[src/rtl/maindec_pkg.sv]
// Shared types and constants for the multicycle LEGv8 main decoder.
// The optional exception/halt logic in maindec_mc is enabled by MAINDEC_EXC_EN.
package maindec_pkg;

    typedef enum logic [3:0] {
        S_FETCH    = 4'd0,
        S_DECODE   = 4'd1,
        S_EXEC_R   = 4'd2,
        S_EXEC_I   = 4'd3,
        S_ALU_WB   = 4'd4,
        S_MEM_ADDR = 4'd5,
        S_MEM_RD   = 4'd6,
        S_MEM_WB   = 4'd7,
        S_MEM_WR   = 4'd8,
        S_CBR      = 4'd9,
        S_UBR      = 4'd10,
        S_ILLEGAL  = 4'd11,
        S_HALT     = 4'd12
    } state_t;

    typedef enum logic [2:0] {
        OC_R, OC_I, OC_LD, OC_ST, OC_CB, OC_B, OC_ILL
    } opclass_t;

    localparam logic [10:0] OP_ADD  = 11'b10001011000;
    localparam logic [10:0] OP_SUB  = 11'b11001011000;
    localparam logic [10:0] OP_AND  = 11'b10001010000;
    localparam logic [10:0] OP_ORR  = 11'b10101010000;
    localparam logic [10:0] OP_LDUR = 11'b11111000010;
    localparam logic [10:0] OP_STUR = 11'b11111000000;

    // Masked classes: compare (op & MASK) against the pattern with don't-cares zeroed
    localparam logic [10:0] MASK_I  = 11'b11111111110;
    localparam logic [10:0] OP_ADDI = 11'b10010001000;
    localparam logic [10:0] OP_SUBI = 11'b11010001000;
    localparam logic [10:0] MASK_CB = 11'b11111110000;
    localparam logic [10:0] OP_CB   = 11'b10110100000;
    localparam logic [10:0] MASK_B  = 11'b11111100000;
    localparam logic [10:0] OP_B    = 11'b00010100000;

    localparam logic [1:0] ALUOP_ADD   = 2'b00;
    localparam logic [1:0] ALUOP_PASSB = 2'b01;
    localparam logic [1:0] ALUOP_FUNCT = 2'b10;

    localparam logic [1:0] EXC_NONE    = 2'b00;
    localparam logic [1:0] EXC_ILLEGAL = 2'b01;
    localparam logic [1:0] EXC_TIMEOUT = 2'b10;

endpackage

[src/rtl/op_classify.sv]
// Combinational opcode classifier: maps the 11-bit LEGv8 opcode to an opclass_t.
module op_classify
    import maindec_pkg::*;
#(
    parameter int unsigned OP_W = 11
) (
    input  logic [OP_W-1:0] i_op,
    output opclass_t        o_class
);

    always_comb begin
        o_class = OC_ILL;
        if (i_op == OP_ADD || i_op == OP_SUB || i_op == OP_AND || i_op == OP_ORR)
            o_class = OC_R;
        else if ((i_op & MASK_I) == OP_ADDI || (i_op & MASK_I) == OP_SUBI)
            o_class = OC_I;
        else if (i_op == OP_LDUR)
            o_class = OC_LD;
        else if (i_op == OP_STUR)
            o_class = OC_ST;
        else if ((i_op & MASK_CB) == OP_CB)
            o_class = OC_CB;
        else if ((i_op & MASK_B) == OP_B)
            o_class = OC_B;
    end

endmodule

[src/rtl/maindec_mc.sv]
// Moore control FSM for the multicycle LEGv8 datapath (FETCH/DECODE/EXEC/MEM/WB).
// Define MAINDEC_EXC_EN for illegal-opcode halt and bounded memory waits.
module maindec_mc
    import maindec_pkg::*;
#(
    parameter int unsigned OP_W        = 11,
    parameter int unsigned ALUOP_W     = 2,
    parameter int unsigned MEM_TIMEOUT = 16
) (
    input  logic               clk,
    input  logic               reset_n,
    input  logic [OP_W-1:0]    Op,
    input  logic               instr_valid,
    input  logic               dmem_ready,
    output logic               IRWrite,
    output logic               PCWrite,
    output logic               Reg2Loc,
    output logic               ALUSrc,
    output logic               MemtoReg,
    output logic               RegWrite,
    output logic               MemRead,
    output logic               MemWrite,
    output logic               Branch,
    output logic               BranchNZ,
    output logic               Uncond,
    output logic [ALUOP_W-1:0] ALUOp,
    output logic               Exc,
    output logic [1:0]         ExcCode
);

    state_t          r_state;
    state_t          w_next;
    logic [OP_W-1:0] r_op;
    opclass_t        w_class;
    logic            w_mem_wait;

    op_classify #(.OP_W(OP_W)) u_classify (
        .i_op    (r_op),
        .o_class (w_class)
    );

    assign w_mem_wait = (r_state == S_MEM_RD || r_state == S_MEM_WR) && !dmem_ready;

`ifdef MAINDEC_EXC_EN
    localparam int unsigned WAIT_W = (MEM_TIMEOUT > 1) ? $clog2(MEM_TIMEOUT) : 1;
    logic [WAIT_W-1:0] r_wait;
    logic [1:0]        r_exc_code;
    logic              w_tmo;

    assign w_tmo   = w_mem_wait && (r_wait == WAIT_W'(MEM_TIMEOUT - 1));
    assign ExcCode = r_exc_code;

    always_ff @(posedge clk or negedge reset_n) begin
        if (!reset_n) begin
            r_wait     <= '0;
            r_exc_code <= EXC_NONE;
        end else begin
            r_wait <= (w_mem_wait && !w_tmo) ? r_wait + 1'b1 : '0;
            if (r_state == S_ILLEGAL)
                r_exc_code <= EXC_ILLEGAL;
            else if (w_tmo)
                r_exc_code <= EXC_TIMEOUT;
        end
    end
`else
    logic w_unused_cfg;
    assign w_unused_cfg = ^MEM_TIMEOUT;
    assign ExcCode      = '0;
`endif

    always_comb begin
        w_next = r_state;
        case (r_state)
            S_FETCH:    if (instr_valid) w_next = S_DECODE;
            S_DECODE: begin
                case (w_class)
                    OC_R:        w_next = S_EXEC_R;
                    OC_I:        w_next = S_EXEC_I;
                    OC_LD, OC_ST: w_next = S_MEM_ADDR;
                    OC_CB:       w_next = S_CBR;
                    OC_B:        w_next = S_UBR;
                    default:     w_next = S_ILLEGAL;
                endcase
            end
            S_EXEC_R, S_EXEC_I: w_next = S_ALU_WB;
            S_MEM_ADDR: w_next = (w_class == OC_ST) ? S_MEM_WR : S_MEM_RD;
            S_MEM_RD: begin
                if (dmem_ready) w_next = S_MEM_WB;
`ifdef MAINDEC_EXC_EN
                else if (w_tmo) w_next = S_HALT;
`endif
            end
            S_MEM_WR: begin
                if (dmem_ready) w_next = S_FETCH;
`ifdef MAINDEC_EXC_EN
                else if (w_tmo) w_next = S_HALT;
`endif
            end
`ifdef MAINDEC_EXC_EN
            S_ILLEGAL:  w_next = S_HALT;
            S_HALT:     w_next = S_HALT;
`endif
            default:    w_next = S_FETCH;
        endcase
    end

    always_ff @(posedge clk or negedge reset_n) begin
        if (!reset_n) begin
            r_state <= S_FETCH;
            r_op    <= '0;
        end else begin
            r_state <= w_next;
            if (r_state == S_FETCH && instr_valid)
                r_op <= Op;
        end
    end

    always_comb begin
        IRWrite  = 1'b0;
        PCWrite  = 1'b0;
        Reg2Loc  = 1'b0;
        ALUSrc   = 1'b0;
        MemtoReg = 1'b0;
        RegWrite = 1'b0;
        MemRead  = 1'b0;
        MemWrite = 1'b0;
        Branch   = 1'b0;
        BranchNZ = 1'b0;
        Uncond   = 1'b0;
        ALUOp    = ALUOP_W'(ALUOP_ADD);
        Exc      = 1'b0;
        case (r_state)
            // Gated by reset_n so IRWrite stays low while reset holds state at FETCH
            S_FETCH:  IRWrite = instr_valid & reset_n;
            S_EXEC_R: ALUOp = ALUOP_W'(ALUOP_FUNCT);
            S_EXEC_I: begin
                ALUSrc = 1'b1;
                ALUOp  = ALUOP_W'(ALUOP_FUNCT);
            end
            S_ALU_WB: begin
                ALUSrc   = (w_class == OC_I);
                ALUOp    = ALUOP_W'(ALUOP_FUNCT);
                RegWrite = 1'b1;
                PCWrite  = 1'b1;
            end
            S_MEM_ADDR: begin
                ALUSrc  = 1'b1;
                Reg2Loc = (w_class == OC_ST);
            end
            S_MEM_RD: begin
                ALUSrc  = 1'b1;
                MemRead = 1'b1;
            end
            S_MEM_WB: begin
                MemtoReg = 1'b1;
                MemRead  = 1'b1;
                RegWrite = 1'b1;
                PCWrite  = 1'b1;
            end
            S_MEM_WR: begin
                Reg2Loc  = 1'b1;
                ALUSrc   = 1'b1;
                MemWrite = 1'b1;
                PCWrite  = dmem_ready;
            end
            S_CBR: begin
                Reg2Loc  = 1'b1;
                ALUOp    = ALUOP_W'(ALUOP_PASSB);
                Branch   = 1'b1;
                BranchNZ = r_op[3];
                PCWrite  = 1'b1;
            end
            S_UBR: begin
                Uncond  = 1'b1;
                Branch  = 1'b1;
                PCWrite = 1'b1;
            end
`ifdef MAINDEC_EXC_EN
            S_HALT:    Exc = 1'b1;
`else
            S_ILLEGAL: PCWrite = 1'b1;
`endif
            default: ;
        endcase
    end

endmodule

[config.mk]
export PLATFORM = ihp-sg13g2
export DESIGN_NAME = maindec_mc
export DESIGN_NICKNAME = d
export VERILOG_FILES = /design/src/rtl/maindec_pkg.sv /design/src/rtl/op_classify.sv /design/src/rtl/maindec_mc.sv
export SDC_FILE = /design/constraint.sdc
export NUM_CORES = 1
export LEC_CHECK = 0
export BUFFER_PORTS_ARGS = -buffer_cell sg13g2_buf_2
export CELL_PAD_IN_SITES_DETAIL_PLACEMENT = 0
export CELL_PAD_IN_SITES_GLOBAL_PLACEMENT = 1
export CORE_ASPECT_RATIO = 0.75
export CORE_MARGIN = 20
export CORE_UTILIZATION = 30
export CTS_CLUSTER_DIAMETER = 50
export DETAILED_ROUTE_END_ITERATION = 10
export GPL_TIMING_DRIVEN = 0
export HOLD_SLACK_MARGIN = 0.02
export PLACE_DENSITY_LB_ADDON = 0.12
export SLEW_MARGIN = 15
export SYNTH_ARGS = -nofsm -noshare
export SYNTH_HDL_FRONTEND = slang
export SYNTH_SLANG_ARGS = --single-unit
[constraint.sdc]
create_clock -name clk -period 0.9 [get_ports clk]
set_input_delay 0.135 -clock clk [delete_from_list [all_inputs] [get_ports clk]]
set_output_delay 0.135 -clock clk [all_outputs]
set_load 0.02 [all_outputs]
==> results of run 1 <==
-- path summary, 6_finish.rpt --
path | start | end | slack (ps) | cells after the start
max | r_op[4] | Reg2Loc | -330 | 6
min | Op[0] | r_op[0] | 140 | 2
max reg2reg | r_op[4] | r_state[1] | -170 | 7
min reg2reg | r_op[0] | r_op[0] | 320 | 1
max in group asynchronous | reset_n | r_state[2] | 490 | 2
min in group asynchronous | reset_n | r_op[10] | 360 | 2
-- power breakdown --
part           internal, W  switching [W]  total [W]
clock             0.000206       0.000154   0.000360
sequential         0.00139       0.000214    0.00160
combinational      0.00154        0.00111    0.00264
total              0.00313        0.00148    0.00461
-- layout by cell type, fill, tap and decap left out, types with 4 or more instances in the layout --
cell / synthesis / layout
buf_1: 5 / 43
dfrbpq_1: 15 / 5
inv_1: 8 / 8
nor2b_2: 1 / 5
nand2_1: 6 / 4
buf_4: 1 / 6
nand2b_1: 8 / 5
nor2_1: 10 / 5
buf_16: 0 / 4
nand3_1: 9 / 9
o21ai_1: 6 / 6
nor3_2: 1 / 6
buf_2: 1 / 29
dfrbpq_2: 0 / 10
a21oi_2: 0 / 6
a21oi_1: 11 / 5
mux2_1: 12 / 12
nor2_2: 1 / 6
buf_8: 2 / 17
-- flip-flops by register name, indices dropped and copies added, names as in the netlist --
register	flops
r_op	11
r_state	4
-- worst register-to-register path, delay by kind of cell, from the launching register on --
kind / cells / stage delay (ps)
flops: 1 / 190
compound gates: 2 / 190
simple gates: 3 / 380
buf+inv: 2 / 180
-- repair_timing --
item,CTS,global route
setup buffers,41,23
resized for setup,59,28
pin swaps,20,21
setup endpoints to repair,28,26
-- cells by family after synthesis --
group / Yosys count
xor gates and xnor gates: 1
muxes: 12
DFF: 15
and+or+nand+nor: 63
other: 1
buffers and inverters: 17
AOI/OAI and AO/OA: 19
-- Yosys cell counts --
master     n  area [µm²]
nand2b_1   8        72.6
tielo      1        7.26
buf_1      5        36.3
o21ai_1    6        54.4
xor2_1     1        14.5
nor2b_2    1        12.7
nand4_1    1        10.9
a22oi_1    2        21.7
nor2b_1    6        54.4
or2_1      1        9.07
nand3b_1   3        38.1
nor3_2     1        16.3
buf_8      2        47.2
nor3_1     8        72.6
nor2_1    10        72.6
nor2_2     1        10.9
nand3_1    9        81.6
a21oi_1   11        99.8
nor4_1     4        43.5
and2_1     4        36.3
inv_1      8        43.5
dfrbpq_1  15         735
buf_2      1        9.07
mux2_1    12         218
nand2_1    6        43.5
buf_4      1        14.5
-- through the flow --
| step | worst slack, ps | setup TNS (ps) |
|---|---|---|
| 6_report | -331 | -3440 |
| 5_1_grt | -406 | -4770 |
| 4_1_cts | -309 | -2610 |
| 3_5_place_dp | -508 | -7260 |
| 3_3_place_gp | -235 | -2340 |
| 2_1_floorplan | -43.6 | -147 |
-- layer usage --
metal / wire, µm / global-route usage [%] / vias up / share of wire (%)
Metal5: 0 / 0 / - / 0
Metal4: 65 / 0 / 2 / 1.3
Metal3: 2400 / 8.51 / 16 / 47
Metal2: 2630 / 10.4 / 554 / 52
Metal1: - / - / 635 / -
-- final cells by class --
cell class | count | area, µm² | area share, %
Sequential cell | 15 | 753 | 23.4
Clock inverter | 1 | 5.44 | 0.169
Buffer | 6 | 83.5 | 2.59
Tie cell | 3 | 21.8 | 0.677
Timing Repair Buffer | 88 | 1090 | 33.8
Inverter | 8 | 49.0 | 1.52
Multi-Input combinational cell | 95 | 1140 | 35.5
Clock buffer | 5 | 72.6 | 2.26
==> results_dict.tcl, run 1 <==
set metrics [dict create \
    via_per_inst 5.46 \
    timing_hold_violations_final 0 \
    gr-usage-all-layers_pct 4.68 \
    vias 1207 \
    fin_area_um2 3220 \
    antenna_found_initial 0 \
    grt_pass1_wl_um 7620 \
    synth_comb_area_leader "simple AND/OR/NAND/NOR gates" \
    syn_avg_cell_area_um2 14.7 \
    setup_viol 23 \
    status "finished with violations" \
    violations "negative setup slack" \
    ctsHoldBuffers 0 \
    synthSimpleGateAreaFrac_pct 30.7 \
    crit_type "reg -> out" \
    holdWs_ps 143 \
    total_power_w 0.00461 \
    areaGrowthSynthToFinish_pct 71.5 \
    drt-total-wl_um 5090 \
    grt_pass1_vias 1236 \
    drv_slew 0 \
    drv_fanout 0 \
    min_path_type "in -> reg" \
    max_freq_ghz 0.812 \
    worst_pin_slew_ps 233 \
    cts_buffers 5 \
    cts.sinks 15 \
    cts_tree "built" \
    core_area_um2 5830 \
    dieArea_um2 14200 \
    drc 0 \
    worst_setup_path_start_kind "flip-flop" \
    clock_path_buffers 2 \
    drtIter0Drc 75 \
    die_h_um 108 \
    crit_buf_inv 1 \
    final_layout_size_suffix_gt1_share_pct 44.8 \
    dpl_cell_area_um2 2210 \
    taps 0 \
    critical_path_required_ps 760 \
    finClkSkew_ps 4.99 \
    postRouteAntennaNets 0 \
    postLayoutCoreUtil_pct 55.2 \
    gp_congestion 0.503 \
    yosysUniqueCellTypes 26 \
    port-buffer-count 27 \
    row_count 17 \
    drv_cap 0 \
    min_period_over_period_pct 137 \
    synth_compound_area_share_pct 9.38 \
    dr.pass1.iters 4 \
    grt_max_degree 9 \
    leakagePower_nw 196 \
    yosysSeqAreaShare_pct 39.2 \
    fillCellCount 318 \
    p_per_area_nw_per_um2 1430 \
    synth.cell_area_um2 1880 \
    cpLargestDelayFamily "simple AND/OR/NAND/NOR gates" \
    yosysWarnings 1 \
    die_w_um 131 \
    max-slew-margin-rel_pct 90.7 \
    timing.final.ws_setup_ps -331 \
    dp_cells 164 \
    synthCells 128 \
    crit_fanout 4 \
    synthMuxAreaShare_pct 11.6 \
    cp_slowest_cell "dfrbpq_2" \
    ys_seq_elements 15 \
    nets 237 \
    grt_overflow 0 \
    final_cells 221 \
    critPathMaxStageDelay_ps 190 \
    arrival_ps 1100 \
    endpoint_kind "output pin" \
    crit_chain "nand3b_1 -> nor3_2 -> and2_1 -> nand3_1 -> a21oi_2 -> buf_2" \
    rsz0062_at_grt "true" \
    dp.final_hpwl_um 3290 \
    io-pin-count 31 \
    wire_per_inst_um 23.0 \
    synthXorXnorAreaFrac_pct 0.774 \
    irDropWorstVdd_mv 10.3 \
    insertion_delay_ps 180 \
    min_period_ps 1230 \
    initial_core_util_pct 32.2 \
    antenna_cells 0 \
    path_clk_slew_ps 40 \
    cts_root_buffer "buf_4" \
    htree_levels 2 \
]
No activity file was read; power rests on OpenSTA's default activity.
==> run 2, diff against run 1 <==
==> constraint.sdc (replaced) <==
create_clock -name clk -period 0.9 [get_ports clk]
set_input_delay 0.18 -clock clk [delete_from_list [all_inputs] [get_ports clk]]
set_output_delay 0.18 -clock clk [all_outputs]
set_load 0.02 [all_outputs]
==> results_dict.tcl, run 2 (synthesis gave the netlist of run 1 again) <==
set metrics [dict create \
    largest_reg_flops 11 \
    final_layout_size_suffix_gt1_share_pct 42.9 \
    rsz0062_at_grt "true" \
    drt-total-wl_um 5390 \
    path_clk_slew_ps 40 \
    grt_pass1_wl_um 7930 \
    irDropWorstVdd_mv 8.84 \
    crit_fanout 2 \
    crit_type "reg -> out" \
    wire_per_inst_um 24.0 \
    setup_viol 22 \
    holdWs_ps 183 \
    insertion_delay_ps 190 \
    drtIter0Drc 87 \
    drv_fanout 0 \
    multiInputGateArea_um2 1160 \
    vias 1267 \
    max_freq_ghz 0.819 \
    fillCellCount 329 \
    grt_pass1_vias 1252 \
    leakagePower_nw 191 \
    min_period_ps 1220 \
    htree_levels 2 \
    arrival_ps 1040 \
    endpoint_kind "output pin" \
    status "finished with violations" \
    io-pin-count 31 \
    min_path_type "in -> reg" \
    cts_tree "built" \
    gp_congestion 0.505 \
    antenna_found_initial 0 \
    final_common_cell "buf_1" \
    grt_overflow 0 \
    max-slew-margin-rel_pct 90.7 \
    drv_slew 0 \
    violations "negative setup slack" \
    final_cell_mix "52 x buf_1, 24 x buf_2, 15 x buf_8" \
    dp.final_hpwl_um 3250 \
    die_h_um 108 \
    gr-usage-all-layers_pct 4.98 \
    cts_buffers 5 \
    finClkSkew_ps 3.57 \
    postRouteAntennaNets 0 \
    row_count 17 \
    r2r_setup_slack_ps -270 \
    dr.pass1.iters 4 \
    min_from "Op[2]" \
    p_per_area_nw_per_um2 1450 \
    port-buffer-count 27 \
    worst_setup_path_start_kind "flip-flop" \
    total_power_w 0.00468 \
    worst_pin_slew_ps 234 \
    core_area_um2 5830 \
    via_per_inst 5.66 \
    regMostFlops "r_op" \
    die_w_um 131 \
    critical_path_required_ps 720 \
    cts.sinks 15 \
    seqCellArea_um2 751 \
    dieArea_um2 14200 \
    crit_start "r_op[4]" \
    initial_core_util_pct 32.2 \
    antenna_cells 0 \
    taps 0 \
    drc 0 \
    r2r_start "r_state[2]" \
    drv_cap 0 \
    clock_path_buffers 2 \
    cts_root_buffer "buf_4" \
    nets 238 \
    min_period_over_period_pct 136 \
    reg.largest.list "r_op: 11 flops, r_state: 4 flops" \
    areaGrowthSynthToFinish_pct 71.9 \
    ctsHoldBuffers 0 \
    timing.final.ws_setup_ps -322 \
    timing_hold_violations_final 0 \
    grt_max_degree 9 \
]
[run 2: final timing paths]
kind / endpoint / depth (start not counted)
max reg2reg: r_state[3] / 9
min: r_op[2] / 2
max in group asynchronous: r_op[7] / 2
min in group asynchronous: r_op[2] / 2
min reg2reg: r_op[2] / 1
max: Reg2Loc / 6
[run 2: through the flow]
stage          std cells  instance area (µm²)  util [%]  worst slack [ps]  TNS, ps
2_1_floorplan        130                 1940         -             -73.3     -119
3_3_place_gp         157                 2190      37.5              -252    -2440
4_1_cts              214                 2920      50.2              -344    -3170
6_report             224                 3220      55.3              -322    -3600
3_5_place_dp         164                 2240      38.4              -390    -5690
5_1_grt              224                 3220      55.3              -394    -4980
[run 2: layer usage]
metal / vias up / routed length, µm / GRT usage [%]
Metal1: 641 / - / -
Metal2: 559 / 2740 / 12.5
Metal3: 67 / 2320 / 8.00
Metal4: 0 / 324 / 0
Metal5: - / 0 / 0
[run 2: what timing repair did]
action,4_1_cts,5_1_grt
endpoints found under the setup margin,28,24
gates cloned,0,0
pin swaps,25,25
setup buffers,46,21
gates resized for setup,47,31
hold endpoints to repair,0,0
[run 2: power by group]
group	internal (W)	switching, W
Combinational	0.00152	0.00117
Sequential	0.00138	0.000214
Clock	0.000232	0.000167
Total	0.00313	0.00155
[run 2: worst max-delay path: stages, from the launching register on]
cell and delay [ps]:
dfrbpq_2 190, nand3b_1 160, nor3_2 110, and2_2 130, nand3_1 90, a21oi_2 90
buf_8 90
[run 2: cell type report]
class	count	share of cell area, %
timing repair buffer	89	32.9
multi-input combinational	95	35.9
inverter	8	1.74
sequential	15	23.3
clock inverter	1	0.169
buffer	6	2.59
clock buffer	7	2.70
tie	3	0.675
==> run 3, diff against run 2 <==
--- a/config.mk
+++ b/config.mk
@@ -5,7 +5,8 @@
 export SDC_FILE = /design/constraint.sdc
 export NUM_CORES = 1
 export LEC_CHECK = 0
-export BUFFER_PORTS_ARGS = -buffer_cell sg13g2_buf_2
+export ABC_AREA = 1
+export BUFFER_PORTS_ARGS = -buffer_cell sg13g2_buf_4
 export CELL_PAD_IN_SITES_DETAIL_PLACEMENT = 0
 export CELL_PAD_IN_SITES_GLOBAL_PLACEMENT = 1
 export CORE_ASPECT_RATIO = 0.75
==> results_dict.tcl, run 3 <==
set metrics [dict create \
    core_area_um2 5770 \
    drt-total-wl_um 5070 \
    cts.sinks 15 \
    drv_slew 0 \
    grt_overflow 0 \
    row_count 17 \
    wire_per_inst_um 23.5 \
    switching_share_pct 33.3 \
    violations "negative setup slack" \
    antenna_cells 0 \
    synth.cell_area_um2 1820 \
    synthTopCellsByArea "dfrbpq_1 40%, nand2_1 8.4%, nor2_1 7.6%, nand3_1 6.0%, inv_1 5.7%" \
    finClkSkew_ps 1.59 \
    synth_ff_type "dfrbpq_1" \
    min_period_over_period_pct 139 \
    grt_pass1_wl_um 8130 \
    yosysUniqueCellTypes 23 \
    areaGrowthSynthToFinish_pct 65.4 \
    worst_setup_path_start_kind "flip-flop" \
    irDropWorstVdd_mv 23.3 \
    final_cell_mix "37 x buf_1, 30 x buf_4, 15 x nor2_2" \
    port-buffer-count 27 \
    drtIter0Drc 69 \
    power.internal_w 0.00271 \
    min_from "Op[5]" \
    crit_fanout 3 \
    timing_hold_violations_final 0 \
    max_freq_ghz 0.801 \
    reg.largest.list "r_op: 11 flops, r_state: 4 flops" \
    power.share.clock_pct 9.1 \
    clock_path_buffers 2 \
    timing.setup.tns_ps -5320 \
    gr-usage-all-layers_pct 5.41 \
    r2r_end "r_state[1]" \
    holdPathEnd "r_op[5]" \
    postLayoutCoreUtil_pct 52.2 \
    r2r_setup_slack_ps -310 \
    regMostFlops "r_op" \
    whs_path_depth 3 \
    nets 232 \
    dr.pass1.iters 4 \
    gp_congestion 0.505 \
    critical_path_required_ps 720 \
    arrival_ps 1070 \
    yosysMostFrequentCell "nand2_1" \
    dp.final_hpwl_um 3420 \
    grt_max_degree 9 \
    yosysTopAreaCell "dfrbpq_1" \
    max-slew-margin-rel_pct 90.1 \
    via_per_inst 5.29 \
    rsz0062_at_grt "true" \
    path_clk_slew_ps 30 \
    timing.final.ws_setup_ps -348 \
    fillCellCount 345 \
    drv_fanout 0 \
    r2r_start "r_op[4]" \
    min_period_ps 1250 \
    synthTopCellsByCount "21 x nand2_1, 19 x inv_1, 19 x nor2_1" \
    cts_tree "built" \
    vias 1142 \
    yosysSeqAreaShare_pct 40.4 \
    largest_reg_flops 11 \
    grt_pass1_vias 1231 \
    yosysWarnings 1 \
    synthCells 134 \
    power.switching_w 0.00136 \
    io-pin-count 31 \
    setup_viol 28 \
    syn_avg_cell_area_um2 13.6 \
    die_h_um 107 \
    ys_seq_elements 15 \
    status "finished with violations" \
    p_per_area_nw_per_um2 1350 \
    final_layout_size_suffix_gt1_share_pct 47.7 \
    insertion_delay_ps 190 \
    endpoint_kind "output pin" \
    fin_area_um2 3010 \
    rr_worst_depth 12 \
    worst_pin_slew_ps 248 \
    taps 0 \
    htree_levels 2 \
    synth_top_cell_area_share_pct 40.4 \
    postRouteAntennaNets 0 \
    cts_buffers 5 \
    leakagePower_nw 197 \
    comb_power_share_pct 54.7 \
    ctsHoldBuffers 0 \
    antenna_found_initial 0 \
    cts_root_buffer "buf_4" \
    final_common_cell "buf_1" \
    seqPwrFrac_pct 36.3 \
    die_w_um 130 \
    initial_core_util_pct 31.6 \
    dpl_cell_area_um2 2270 \
    dieArea_um2 14000 \
    drv_cap 0 \
    drc 0 \
    min_path_type "in -> reg" \
    crit_type "reg -> out" \
]
run 3: changes by cell type in the layout (fill, tap and decap cells not counted), moves of 9 or more:
cell | before | now
nor2_1 | 2 | 11
nand2_2 | 2 | 11
buf_1 | 52 | 37
buf_8 | 15 | 4
buf_4 | 7 | 30
buf_2 | 24 | 7
run 3: repair_timing:
item,CTS,global route
pin swaps,15,12
endpoints found under the setup margin,26,28
setup buffers,65,14
resized for setup,47,26
gates cloned,0,0
run 3: worst max path at each step:
stage,startpoint,to,cells after the start
floorplan,r_state[1],IRWrite,7
global placement,r_state[2],Reg2Loc,7
detailed placement,r_state[3],IRWrite,10
CTS,r_state[3],IRWrite,10
global route,r_state[2],IRWrite,9
finish,r_state[2],IRWrite,9
run 3: critical path, cell delays in order (launching register included):
cell and delay [ps]:
dfrbpq_2 200, nor2_2 80, inv_2 50, nor2_2 80, nand2_2 100, buf_16 100, buf_16 70, buf_16 70
nor2b_2 60, buf_8 80
run 3: cell type report:
cell class | instances | area [µm²] | share of cell area (%)
flip-flops and latches | 15 | 748 | 24.8
plain buffers | 4 | 67.1 | 2.23
tie cells | 3 | 21.8 | 0.723
repair buffers | 75 | 994 | 33.0
inverters | 20 | 123 | 4.10
clock buffers | 5 | 72.6 | 2.41
multi-input cells | 93 | 978 | 32.5
clock inverters | 1 | 5.44 | 0.181
run 3: metrics by stage:
step                cells  power [W]  setup WS (ps)  hold WS (ps)
floorplan             136    0.00237          -23.0           277
global placement      163    0.00281           -225           317
detailed placement    167    0.00286           -672           316
CTS                   220    0.00395           -366           154
global route          216    0.00432           -446           155
finish                216    0.00407           -348           159
run 3: logic make-up (layout without fill, tap and decap cells):
kind of cell           after synthesis  count (layout)  synth area share [%]
AND/OR/NAND/NOR                     76              76                  35.6
buffers and inverters               25             105                  11.1
flip-flops                          15              15                  40.4
AO/OA/AOI/OAI                       13              13                  8.57
multiplexers                         4               4                  3.99
other                                1               3                 0.399
run 3: routing by layer:
metal,GRT usage [%],vias to the layer above,share of wire [%],wire length [µm]
Metal4,0,0,2.3,116
Metal2,13.9,520,52,2640
Metal5,0,-,0,0
Metal1,-,594,-,-
Metal3,8.67,28,46,2320
run 3: power by group through the flow:
stage | clock, W | sequential [W] | combinational [W]
after global placement | 0 | 0.00149 | 0.00132
after CTS | 0.000378 | 0.00148 | 0.00210
after floorplan | 0 | 0.00145 | 0.000928
after detailed placement | 0 | 0.00149 | 0.00137
after global routing | 0.000411 | 0.00151 | 0.00240
final | 0.000369 | 0.00148 | 0.00223
